### src/rtl/fetch_unit.sv
// Fetch unit: takes PCs from the pc stage, reads instruction memory one request at a time,
// and queues {pc, instr} pairs for decode. Define FETCH_STATS_EN to add fetch/stall counters.
module fetch_unit #(
  parameter int ADDR_W  = 32,
  parameter int INSTR_W = 32,
  parameter int DEPTH   = 2
) (
  input  logic               clk,
  input  logic               rst,
  input  logic               pc_valid,
  input  logic [ADDR_W-1:0]  pc_addr,
  output logic               pc_ready,
  output logic               imem_req,
  output logic [ADDR_W-1:0]  imem_addr,
  input  logic               imem_ack,
  input  logic [INSTR_W-1:0] imem_rdata,
  input  logic               flush,
  output logic               id_valid,
  input  logic               id_ready,
  output logic [INSTR_W-1:0] id_instr,
  output logic [ADDR_W-1:0]  id_pc
`ifdef FETCH_STATS_EN
  ,
  output logic [31:0]        stat_fetched,
  output logic [31:0]        stat_stall
`endif
);

  localparam int PW = (DEPTH > 1) ? $clog2(DEPTH) : 1;
  localparam int CW = PW + 1;

  typedef enum logic [1:0] {S_IDLE, S_REQ, S_DROP} state_t;

  state_t              r_state, w_next;
  logic [ADDR_W-1:0]   r_addr;
  logic [INSTR_W-1:0]  r_instr [DEPTH];
  logic [ADDR_W-1:0]   r_pcq   [DEPTH];
  logic [PW-1:0]       r_wptr, r_rptr;
  logic [CW-1:0]       r_count;
  logic                w_accept, w_push, w_pop;

  // State register
  always_ff @(posedge clk) begin
    if (rst) r_state <= S_IDLE;
    else     r_state <= w_next;
  end

  // Next-state logic; an ack always retires the outstanding request
  always_comb begin
    w_next = r_state;
    unique case (r_state)
      S_IDLE:  if (w_accept) w_next = S_REQ;
      S_REQ:   if (imem_ack) w_next = S_IDLE;
               else if (flush) w_next = S_DROP;
      S_DROP:  if (imem_ack) w_next = S_IDLE;
      default: w_next = S_IDLE;
    endcase
  end

  // Output logic; accepting only with a free slot means a push can never overflow
  always_comb begin
    pc_ready = (r_state == S_IDLE) && !flush && !rst && (r_count < CW'(DEPTH));
    imem_req = (r_state != S_IDLE);
    w_push   = (r_state == S_REQ) && imem_ack && !flush;
  end

  assign w_accept  = pc_valid && pc_ready;
  assign w_pop     = id_valid && id_ready;
  assign imem_addr = r_addr;

  always_ff @(posedge clk) begin
    if (rst)           r_addr <= '0;
    else if (w_accept) r_addr <= pc_addr;
  end

  always_ff @(posedge clk) begin
    if (w_push) begin
      r_instr[r_wptr] <= imem_rdata;
      r_pcq[r_wptr]   <= r_addr;
    end
  end

  // Pointers wrap naturally since DEPTH is a power of two; flush wins over push/pop
  always_ff @(posedge clk) begin
    if (rst || flush) begin
      r_wptr  <= '0;
      r_rptr  <= '0;
      r_count <= '0;
    end else begin
      if (w_push) r_wptr <= r_wptr + 1'b1;
      if (w_pop)  r_rptr <= r_rptr + 1'b1;
      unique case ({w_push, w_pop})
        2'b10:   r_count <= r_count + 1'b1;
        2'b01:   r_count <= r_count - 1'b1;
        default: r_count <= r_count;
      endcase
    end
  end

  assign id_valid = (r_count != '0);
  assign id_instr = id_valid ? r_instr[r_rptr] : '0;
  assign id_pc    = id_valid ? r_pcq[r_rptr]   : '0;

`ifdef FETCH_STATS_EN
  always_ff @(posedge clk) begin
    if (rst) begin
      stat_fetched <= '0;
      stat_stall   <= '0;
    end else begin
      if (w_push && (stat_fetched != '1))                   stat_fetched <= stat_fetched + 1'b1;
      if (imem_req && !imem_ack && (stat_stall != '1))      stat_stall   <= stat_stall + 1'b1;
    end
  end
`endif

endmodule

### config.mk
export PLATFORM = ihp-sg13g2
export DESIGN_NAME = fetch_unit
export DESIGN_NICKNAME = d
export VERILOG_FILES = /design/src/rtl/fetch_unit.sv
export SDC_FILE = /design/constraint.sdc
export NUM_CORES = 1
export LEC_CHECK = 0
export BUFFER_PORTS_ARGS = -buffer_cell sg13g2_buf_2
export CAP_MARGIN = 10
export CELL_PAD_IN_SITES_DETAIL_PLACEMENT = 1
export CELL_PAD_IN_SITES_GLOBAL_PLACEMENT = 1
export CORE_UTILIZATION = 49
export CTS_BUF_LIST = sg13g2_buf_16
export CTS_CLUSTER_DIAMETER = 30
export CTS_CLUSTER_SIZE = 6
export DETAILED_ROUTE_END_ITERATION = 8
export GPL_ROUTABILITY_DRIVEN = 0
export GPL_TIMING_DRIVEN = 0
export PLACE_DENSITY_LB_ADDON = 0.1
export SLEW_MARGIN = 20
export SYNTH_ARGS = -nofsm -noshare
export SYNTH_HDL_FRONTEND = slang
export SYNTH_SLANG_ARGS = --single-unit
### constraint.sdc
create_clock -name clk -period 2.6 [get_ports clk]
set_input_delay 0.52 -clock clk [delete_from_list [all_inputs] [get_ports clk]]
set_output_delay 0.52 -clock clk [all_outputs]
set_load 0.01 [all_outputs]
==> impl_metrics.tcl, run 1 <==
set metrics [dict create \
    setup_viol 0 \
    placed_cells 1047 \
    fmax_mhz 468.8 \
    port_buffers 166 \
    cts_resized 0 \
    max_slew_margin_pct 76.39 \
    required_ns 2.08 \
    initial_core_util_pct 50.16 \
    grt_pass1_wl_um 50310 \
    ctsHoldBuffers 0 \
    power.density_nw_per_um2 400.0 \
    power.leakage_nw 584.4 \
    reg2reg_slack_ns 0.66 \
    ir_drop_v 0.004828 \
    startpoint_type "flop" \
    via_per_inst 5.305 \
    tap_cells 0 \
    synth.most_common_cell "dfrbpq_1" \
    grt_overflow 0 \
    fin_crit_ns 2.133 \
    cap_violations 0 \
    period_share_pct 82.03 \
    postRouteWirelength_um 33430 \
    die-area_um2 41870 \
    max_slew.worst_pin.slew_ns 0.5919 \
    antenna_found_initial 0 \
    path_class "reg -> out" \
    min_to "r_instr[0][7]" \
    slew_viol_final 0 \
    grt_pass1_vias 6583 \
    finalNetCount 1168 \
    syn_to_final_growth_pct 37.59 \
    tns_ns 0 \
    run_status "finished, violations left" \
    syn_area_um2 14100 \
    cts_buffer_depth 3 \
    synth-main-ff-cell "dfrbpq_1" \
    synth_top_area_share_pct 58.04 \
    regToRegStartpoint "r_state[0]" \
    die_h_um 204.6 \
    cts_root_buf "buf_16" \
    yosys-top-cells-count "167 x dfrbpq_1, 131 x nand2_1, 129 x mux2_1" \
    drtIter0Drc 266 \
    synth_top_area_cell "dfrbpq_1" \
    wl_metal2_um 18940 \
    worst_setup_path_end_kind "output port" \
    synthTopCellsByArea "dfrbpq_1 58%, mux2_1 17%, nand2_1 6.7%, a21oi_1 6.4%, nand2b_1 4.1%" \
    cp_max_fo 8 \
    synth_seq_area_share_pct 58.04 \
    synth-seq-cells 167 \
    htree_levels 5 \
    wl_per_cell_um 30.31 \
    ioPinCount 169 \
    cts_tree "built" \
    synth_cells 670 \
    arrival_ns 1.61 \
    gr-usage-all-layers_pct 10.81 \
    path_clk_slew_ns 0.02 \
    dp_hpwl_um 24850 \
    final_util_pct 69.01 \
    wl_metal4_um 534 \
    maxUsedRoutingLayer "Metal4" \
    cts_setup_buffers 0 \
    drc 0 \
    stdcell_count 1103 \
    hold_viol 0 \
    metal3WireLength_um 13950 \
    clk_latency_ns 0.29 \
    r2r-end "r_instr[0][9]" \
    syn_avg_cell_area_um2 21.04 \
    fin_skew_ns 0.005047 \
    rsz0062_at_grt "false" \
    vias 5851 \
    hp-start "r_instr[0][7]" \
    die_w_um 204.6 \
    hold_depth 1 \
    yosys_warnings 1 \
    fanout_violations 1 \
    dr.pass1.iters 4 \
    final_antenna_net_count 0 \
    grt_max_degree 17 \
    core_um2 28100 \
    n_antenna_cell 0 \
    drive_gt1_share_pct 21.94 \
    ys_types 27 \
    violations "max-fanout violations" \
    min_path_type "reg -> reg" \
    cts_buffers 49 \
    fp-row-count 44 \
    cts.sinks 167 \
    reg2reg_depth 9 \
]
## where the power goes
group          switching, mW  internal [mW]  total [mW]
Clock                   1.02           2.74        3.76
Sequential            0.0560           3.68        3.73
Combinational          0.129          0.139       0.268
## state kept, by name (all words and copies together) (netlist names), named ones only
register   cells
r_instr       64
r_pcq         64
r_wptr         1
r_state        2
imem_addr     32
r_rptr         1
r_count        2
## cell type report
type                    instances  area, µm²
fillers                      1670       8707
flip-flops and latches        167       8181
repair buffers                211       1833
plain buffers                  50      847.3
inverters                       1      5.443
tie cells                     167       1212
clock buffers                  49       2223
clock inverters                 7      38.10
multi-input cells             451       5055
## layer usage
metal   up-vias  global-route usage (%)
Metal4        0                  0.1594
Metal3       58                   15.96
Metal5        -                       0
Metal1     3094                       -
Metal2     2699                   28.51
## how the worst max path moves through the flow
stage | to | slack [ns]
after floorplan | pc_ready | 1.22
after global placement | id_pc[9] | 0.92
after detailed placement | r_instr[0][9] | 0.30
after CTS | id_pc[11] | 0.38
after global routing | id_pc[11] | 0.26
final | id_pc[1] | 0.47
## through the flow
stage | setup WS, ns | cell area (µm²) | hold slack (ns) | total power [mW]
floorplan | 1.225 | 15300 | 0.2848 | 3.905
global placement | 0.9204 | 16810 | 0.3042 | 3.990
detailed placement | 0.3045 | 17130 | 0.3101 | 4.010
CTS | 0.3801 | 19390 | 0.3180 | 7.770
global route | 0.2630 | 19390 | 0.3223 | 7.936
finish | 0.4671 | 19390 | 0.3149 | 7.757
## cell families after synthesis
| group | count (synthesis) | synth area share [%] |
|---|---|---|
| mux | 129 | 16.60 |
| compound gates | 101 | 6.500 |
| buf+inv | 51 | 6.050 |
| xor+xnor | 3 | 0.3089 |
| other cells | 1 | 0.05149 |
| simple gates | 218 | 12.45 |
| flops | 167 | 58.04 |
## cells in the final DEF, fill, tap and decap left out
cell | Yosys | final
nand2_1 | 131 | 131
nor2_1 | 1 | 1
nor3_1 | 7 | 7
nor4_1 | 1 | 1
and3_1 | 1 | 1
buf_2 | 1 | 167
nand2b_1 | 64 | 64
nand3b_1 | 1 | 1
buf_1 | 26 | 71
nand2_2 | 1 | 1
buf_16 | 7 | 56
dfrbpq_1 | 167 | 167
or2_1 | 2 | 2
o21ai_1 | 2 | 2
buf_8 | 11 | 11
inv_1 | 1 | 8
nor2b_1 | 2 | 2
nand4_1 | 1 | 1
and2_1 | 2 | 2
mux2_1 | 129 | 129
buf_4 | 5 | 5
nor2_2 | 2 | 2
xor2_1 | 2 | 2
tiehi | 1 | 167
xnor2_1 | 1 | 1
nand3_1 | 2 | 2
a21oi_1 | 99 | 99
## critical path: stages (launching register included)
cell and delay [ns]:
dfrbpq_1 0.19, buf_1 0.14, buf_1 0.23, buf_1 0.17, buf_1 0.23, nand2_1 0.11, a21oi_1 0.13, buf_2 0.12
(Power assumes the default switching activity.)
==> run 2, diff against run 1 <==
ABC_AREA = 1   (was unset)
CORE_UTILIZATION = 44   (was 49)
clock period = 2.05 ns   (was 2.6 ns; I/O delays follow)
==> run 2 against run 1 <==
  * The flow still finishes with violations (max-fanout violations)
  * Sequential power increased by 30%
  * Die area grew 14%
  * Count of clock-buffer cells in the layout is the same
  * Power increased by 29%
  * Cell area grew 4.0%
  * Utilization shrank 8.0 points
  * Hold slack got worse by 0.048 ns
  * Largest cell class unchanged
  * Highest routed layer unchanged
==> impl_metrics.tcl, run 2 <==
set metrics [dict create \
    run_status "finished, violations left" \
    violations "max-fanout violations" \
    core_um2 33090 \
    rsz0062_at_grt "false" \
    setup_viol 0 \
    cts_root_buf "buf_16" \
    holdWs_ns 0.2666 \
    tap_cells 0 \
    dpl_cell_area_um2 17880 \
    worst_slack_ns 0.1363 \
    worst_setup_path_end_kind "output port" \
    cts_buffer_depth 3 \
    slew_viol_final 0 \
    drc 0 \
    drive_gt1_share_pct 27.61 \
    grt_overflow 0 \
    ioPinCount 169 \
    fmax_mhz 522.6 \
    port_buffers 167 \
    via_per_inst 5.182 \
    final_antenna_net_count 0 \
    synth_top_area_cell "dfrbpq_1" \
    n_antenna_cell 0 \
    cts.sinks 167 \
    synth-main-ff-cell "dfrbpq_1" \
    cp_max_fo 8 \
    synth.most_common_cell "o21ai_1" \
    cap_violations 0 \
    synth_cells 886 \
    grt_pass1_vias 7566 \
    die-area_um2 47530 \
    place_ws_ns 0.03820 \
    grt_max_degree 17 \
    grt_pass1_wl_um 55030 \
    syn_area_um2 14740 \
    hold_viol 0 \
    ys_types 23 \
    synth-seq-cells 167 \
    drtIter0Drc 249 \
    final_common_cell "o21ai_1" \
    fin_skew_ns 0.003135 \
    fanout_violations 1 \
    htree_levels 5 \
    power.leakage_nw 828.1 \
    cts_tree "built" \
    placed_cells 1277 \
    startpoint_type "flop" \
    reg2reg_depth 11 \
    max_slew.worst_pin.slew_ns 0.4383 \
    stdcell_count 1333 \
    vias 6908 \
    synthTopCellsByArea "dfrbpq_1 56%, o21ai_1 12%, nand2_1 6.8%, inv_1 5.0%, nor2_2 4.5%" \
    arrival_ns 1.50 \
    initial_core_util_pct 44.53 \
    fp-row-count 48 \
    die_w_um 218.0 \
    cts_buffers 49 \
    yosys_warnings 1 \
    yosys-top-cells-count "194 x o21ai_1, 167 x dfrbpq_1, 139 x nand2_1" \
    synth_top_area_share_pct 55.52 \
    synth_seq_area_share_pct 55.52 \
    design_area_um2 20180 \
    final_cell_mix "194 x o21ai_1, 181 x buf_2, 167 x dfrbpq_1, 167 x tiehi, 142 x inv_1" \
    die_h_um 218.0 \
    hold_depth 2 \
    syn_to_final_growth_pct 36.92 \
    period_share_pct 93.35 \
    wl_per_cell_um 27.39 \
    postRouteWirelength_um 36520 \
    fin_crit_ns 1.914 \
    cts_setup_buffers 0 \
    path_clk_slew_ns 0.02 \
    min_path_type "in -> reg" \
    power_mw 10.04 \
    dp_hpwl_um 27900 \
    ctsHoldBuffers 0 \
    nFillCells 2175 \
    dr.pass1.iters 4 \
    finalNetCount 1398 \
    power.density_nw_per_um2 497.5 \
    tns_ns 0 \
    gr-usage-all-layers_pct 10.24 \
    required_ns 1.64 \
    path_class "reg -> out" \
    final_util_pct 60.97 \
    syn_avg_cell_area_um2 16.63 \
    clk_latency_ns 0.29 \
    ir_drop_v 0.01014 \
    antenna_found_initial 0 \
    max_slew_margin_pct 82.52 \
]
==> run 2: cells by family (layout without fill, tap and decap cells) <==
| kind of cell | after synthesis | in the layout | synth area share (%) |
|---|---|---|---|
| flip-flops | 167 | 167 | 55.52 |
| buffers and inverters | 199 | 480 | 11.98 |
| AO/OA/AOI/OAI | 264 | 264 | 16.25 |
| AND/OR/NAND/NOR | 255 | 255 | 16.20 |
| other | 1 | 167 | 0.04925 |
==> run 2: final timing paths <==
path	start	to	slack [ns]
max	flop	id_pc[1]	0.14
min	rst	imem_addr[11]	0.27
max reg2reg	r_state[1]	r_pcq[0][22]	0.38
min reg2reg	r_instr[0][6]	r_instr[0][6]	0.28
==> run 2: where the power goes <==
part           switching [mW]  internal, mW
registers              0.0904          4.75
clock network            1.29          3.47
logic                   0.261         0.181
==> run 2: cell type report <==
type	count	area (µm²)	share of cell area (%)
flip-flops and latches	167	8181	40.55
multi-input cells	519	4788	23.73
inverters	138	771.1	3.822
clock inverters	7	38.10	0.1888
repair buffers	225	1970	9.765
tie cells	167	1212	6.007
clock buffers	49	2223	11.02
plain buffers	61	994.3	4.928
==> run 2: per-layer routing <==
layer   global-route usage, %  wire length [µm]
Metal4                 0.2507               729
Metal3                  15.80             15670
Metal5                      0                 0
Metal2                  26.04             20120
==> run 2: repair_timing <==
action / in CTS / in global routing
endpoints found under the setup margin: 24 / 32
resized for setup: 4 / 8
hold endpoints to repair: 0 / 0
==> run 2: worst max-delay path, cell delays in order, from the launching register on <==
cell and delay (ns):
dfrbpq_1 0.16, inv_1 0.05, buf_2 0.10, buf_1 0.17
buf_1 0.16, buf_1 0.26, a21oi_1 0.18, buf_2 0.13
==> run 3, diff against run 2 <==
==> constraint.sdc (replaced) <==
create_clock -name clk -period 2.05 [get_ports clk]
set_input_delay 0.1025 -clock clk [delete_from_list [all_inputs] [get_ports clk]]
set_output_delay 0.1025 -clock clk [all_outputs]
set_load 0.01 [all_outputs]
==> run 3 against run 2 <==
  * The run still ends with max-fanout violations unresolved
  * Cell area increased by 3.5%
  * Non-clock buffer count up 46
  * Utilization rose by 2.2 points
  * Worst setup slack improved by 0.092 ns
  * Via count increased by 3.0%
  * Largest cell class unchanged
  * Critical path type unchanged
  * Register-to-register slack about the same
  * Combinational power increased by 13%
  * Maximum frequency rose by 5.1%
==> impl_metrics.tcl, run 3 (same netlist as run 2, synthesis figures left out) <==
set metrics [dict create \
    run_status "finished, violations left" \
    violations "max-fanout violations" \
    postRouteWirelength_um 37330 \
    hold_depth 3 \
    ir_drop_v 0.01017 \
    core_um2 33090 \
    power.leakage_nw 798.8 \
    fin_skew_ns 0.003567 \
    power.density_nw_per_um2 483.3 \
    reg2reg_depth 11 \
    cts.sinks 167 \
    crit_path_max_incr_delay_ns 0.23 \
    final_common_cell "o21ai_1" \
    max_slew.worst_pin.slew_ns 0.4323 \
    min_path_type "in -> reg" \
    cts_buffer_depth 3 \
    n_antenna_cell 0 \
    antenna_found_initial 0 \
    required_ns 1.95 \
    drc 0 \
    die_w_um 218.0 \
    grt_pass1_wl_um 56640 \
    clk_latency_ns 0.29 \
    path_clk_slew_ns 0.02 \
    gr-usage-all-layers_pct 10.51 \
    period_share_pct 88.84 \
    die-area_um2 47530 \
    die_h_um 218.0 \
    fanout_violations 1 \
    startpoint_type "flop" \
    dp_hpwl_um 27900 \
    path_cells "inv_1 -> nand2_1 -> buf_2 -> buf_1 -> buf_2 -> buf_2 -> o21ai_1 -> a21oi_1 -> buf_2" \
    ioPinCount 169 \
    holdWs_ns 0.01910 \
    initial_core_util_pct 44.53 \
    worst_setup_path_end_kind "output port" \
    cts_root_buf "buf_16" \
    max_slew_margin_pct 82.76 \
    placed_cells 1277 \
    fmax_mhz 549.1 \
    worst-path-buf-inv 6 \
    hold_viol 0 \
    fin_crit_ns 1.821 \
    slew_viol_final 0 \
    port_buffers 167 \
    cap_violations 0 \
    arrival_ns 1.72 \
    cp_max_fo 8 \
    via_per_inst 5.158 \
    htree_levels 5 \
    final_cell_mix "194 x o21ai_1, 176 x buf_2, 167 x dfrbpq_1, 167 x tiehi, 142 x inv_1" \
    path_class "reg -> out" \
    cp_top_family "buffers and inverters" \
    syn_to_final_growth_pct 41.76 \
    nFillCells 2110 \
    vias 7113 \
    grt_overflow 0 \
    dr.pass1.iters 5 \
    timing.critical_path.mode_cell "buf_2" \
    rsz0062_at_grt "false" \
    worst_path_max_delay_cell "dfrbpq_1" \
    power_mw 10.10 \
    setup_viol 0 \
    stdcell_count 1379 \
    finalNetCount 1444 \
    cts_buffers 49 \
    tns_ns 0 \
    cts_tree "built" \
    drtIter0Drc 263 \
    fp-row-count 48 \
    drive_gt1_share_pct 26.11 \
    cp.depth 9 \
    final_antenna_net_count 0 \
    grt_max_degree 17 \
    wl_per_cell_um 27.07 \
    tap_cells 0 \
    grt_pass1_vias 7764 \
]
## run 3: cell types whose count changed in the layout (fill, tap and decap cells not counted), sizes merged
cell and delta:
dlygate4sd3 +46
## run 3: final cells by class
type                            instances  area, µm²  area share, %
Sequential cell                       167       8181          39.16
Multi-Input combinational cell        519       4783          22.89
Timing Repair Buffer                  271       2689          12.87
Clock buffer                           49       2223          10.64
Tie cell                              167       1212          5.802
Buffer                                 61      994.3          4.759
Inverter                              138      771.1          3.691
Clock inverter                          7      38.10         0.1824
## run 3: tightest hold or removal path: cells and delay by family
family / cells / cell delay (ns)
buf+inv: 1 / 0.07
simple gates: 2 / 0.10
## run 3: path summary, 6_finish.rpt
path	startpoint	endpoint	slack, ns
min	pc_addr[23]	imem_addr[23]	0.02
max reg2reg	r_state[1]	r_pcq[0][22]	0.39
min reg2reg	r_instr[0][6]	r_instr[0][6]	0.28
max	r_count[0]	id_pc[29]	0.23
## run 3: what timing repair did
action                                 4_1_cts  5_1_grt
setup endpoints to repair                    0        4
endpoints found under the hold margin       54        0
hold buffers                                46        0
setup buffers                                0        0
gates resized for setup                      0        1
## run 3: through the flow
step / setup slack (ns) / instance area (µm²) / util [%]
floorplan: 1.173 / 15940 / -
CTS: 0.02175 / 20890 / 63.12
detailed placement: 0.3457 / 17880 / 54.02
global route: 0.01052 / 20890 / 63.13
finish: 0.2287 / 20890 / 63.13
global placement: 0.8154 / 17460 / 52.75
## run 3: layer usage
metal   up-vias  wire, µm  track usage (%)
Metal5        -         0                0
Metal1     3786         -                -
Metal4        0       784           0.2321
Metal3      102     15720            15.97
Metal2     3225     20830            27.09
## run 3: power by group
part	switching (mW)	internal [mW]	total, mW
logic	0.270	0.227	0.497
registers	0.0901	4.75	4.84
clock network	1.29	3.47	4.76
total	1.65	8.45	10.1
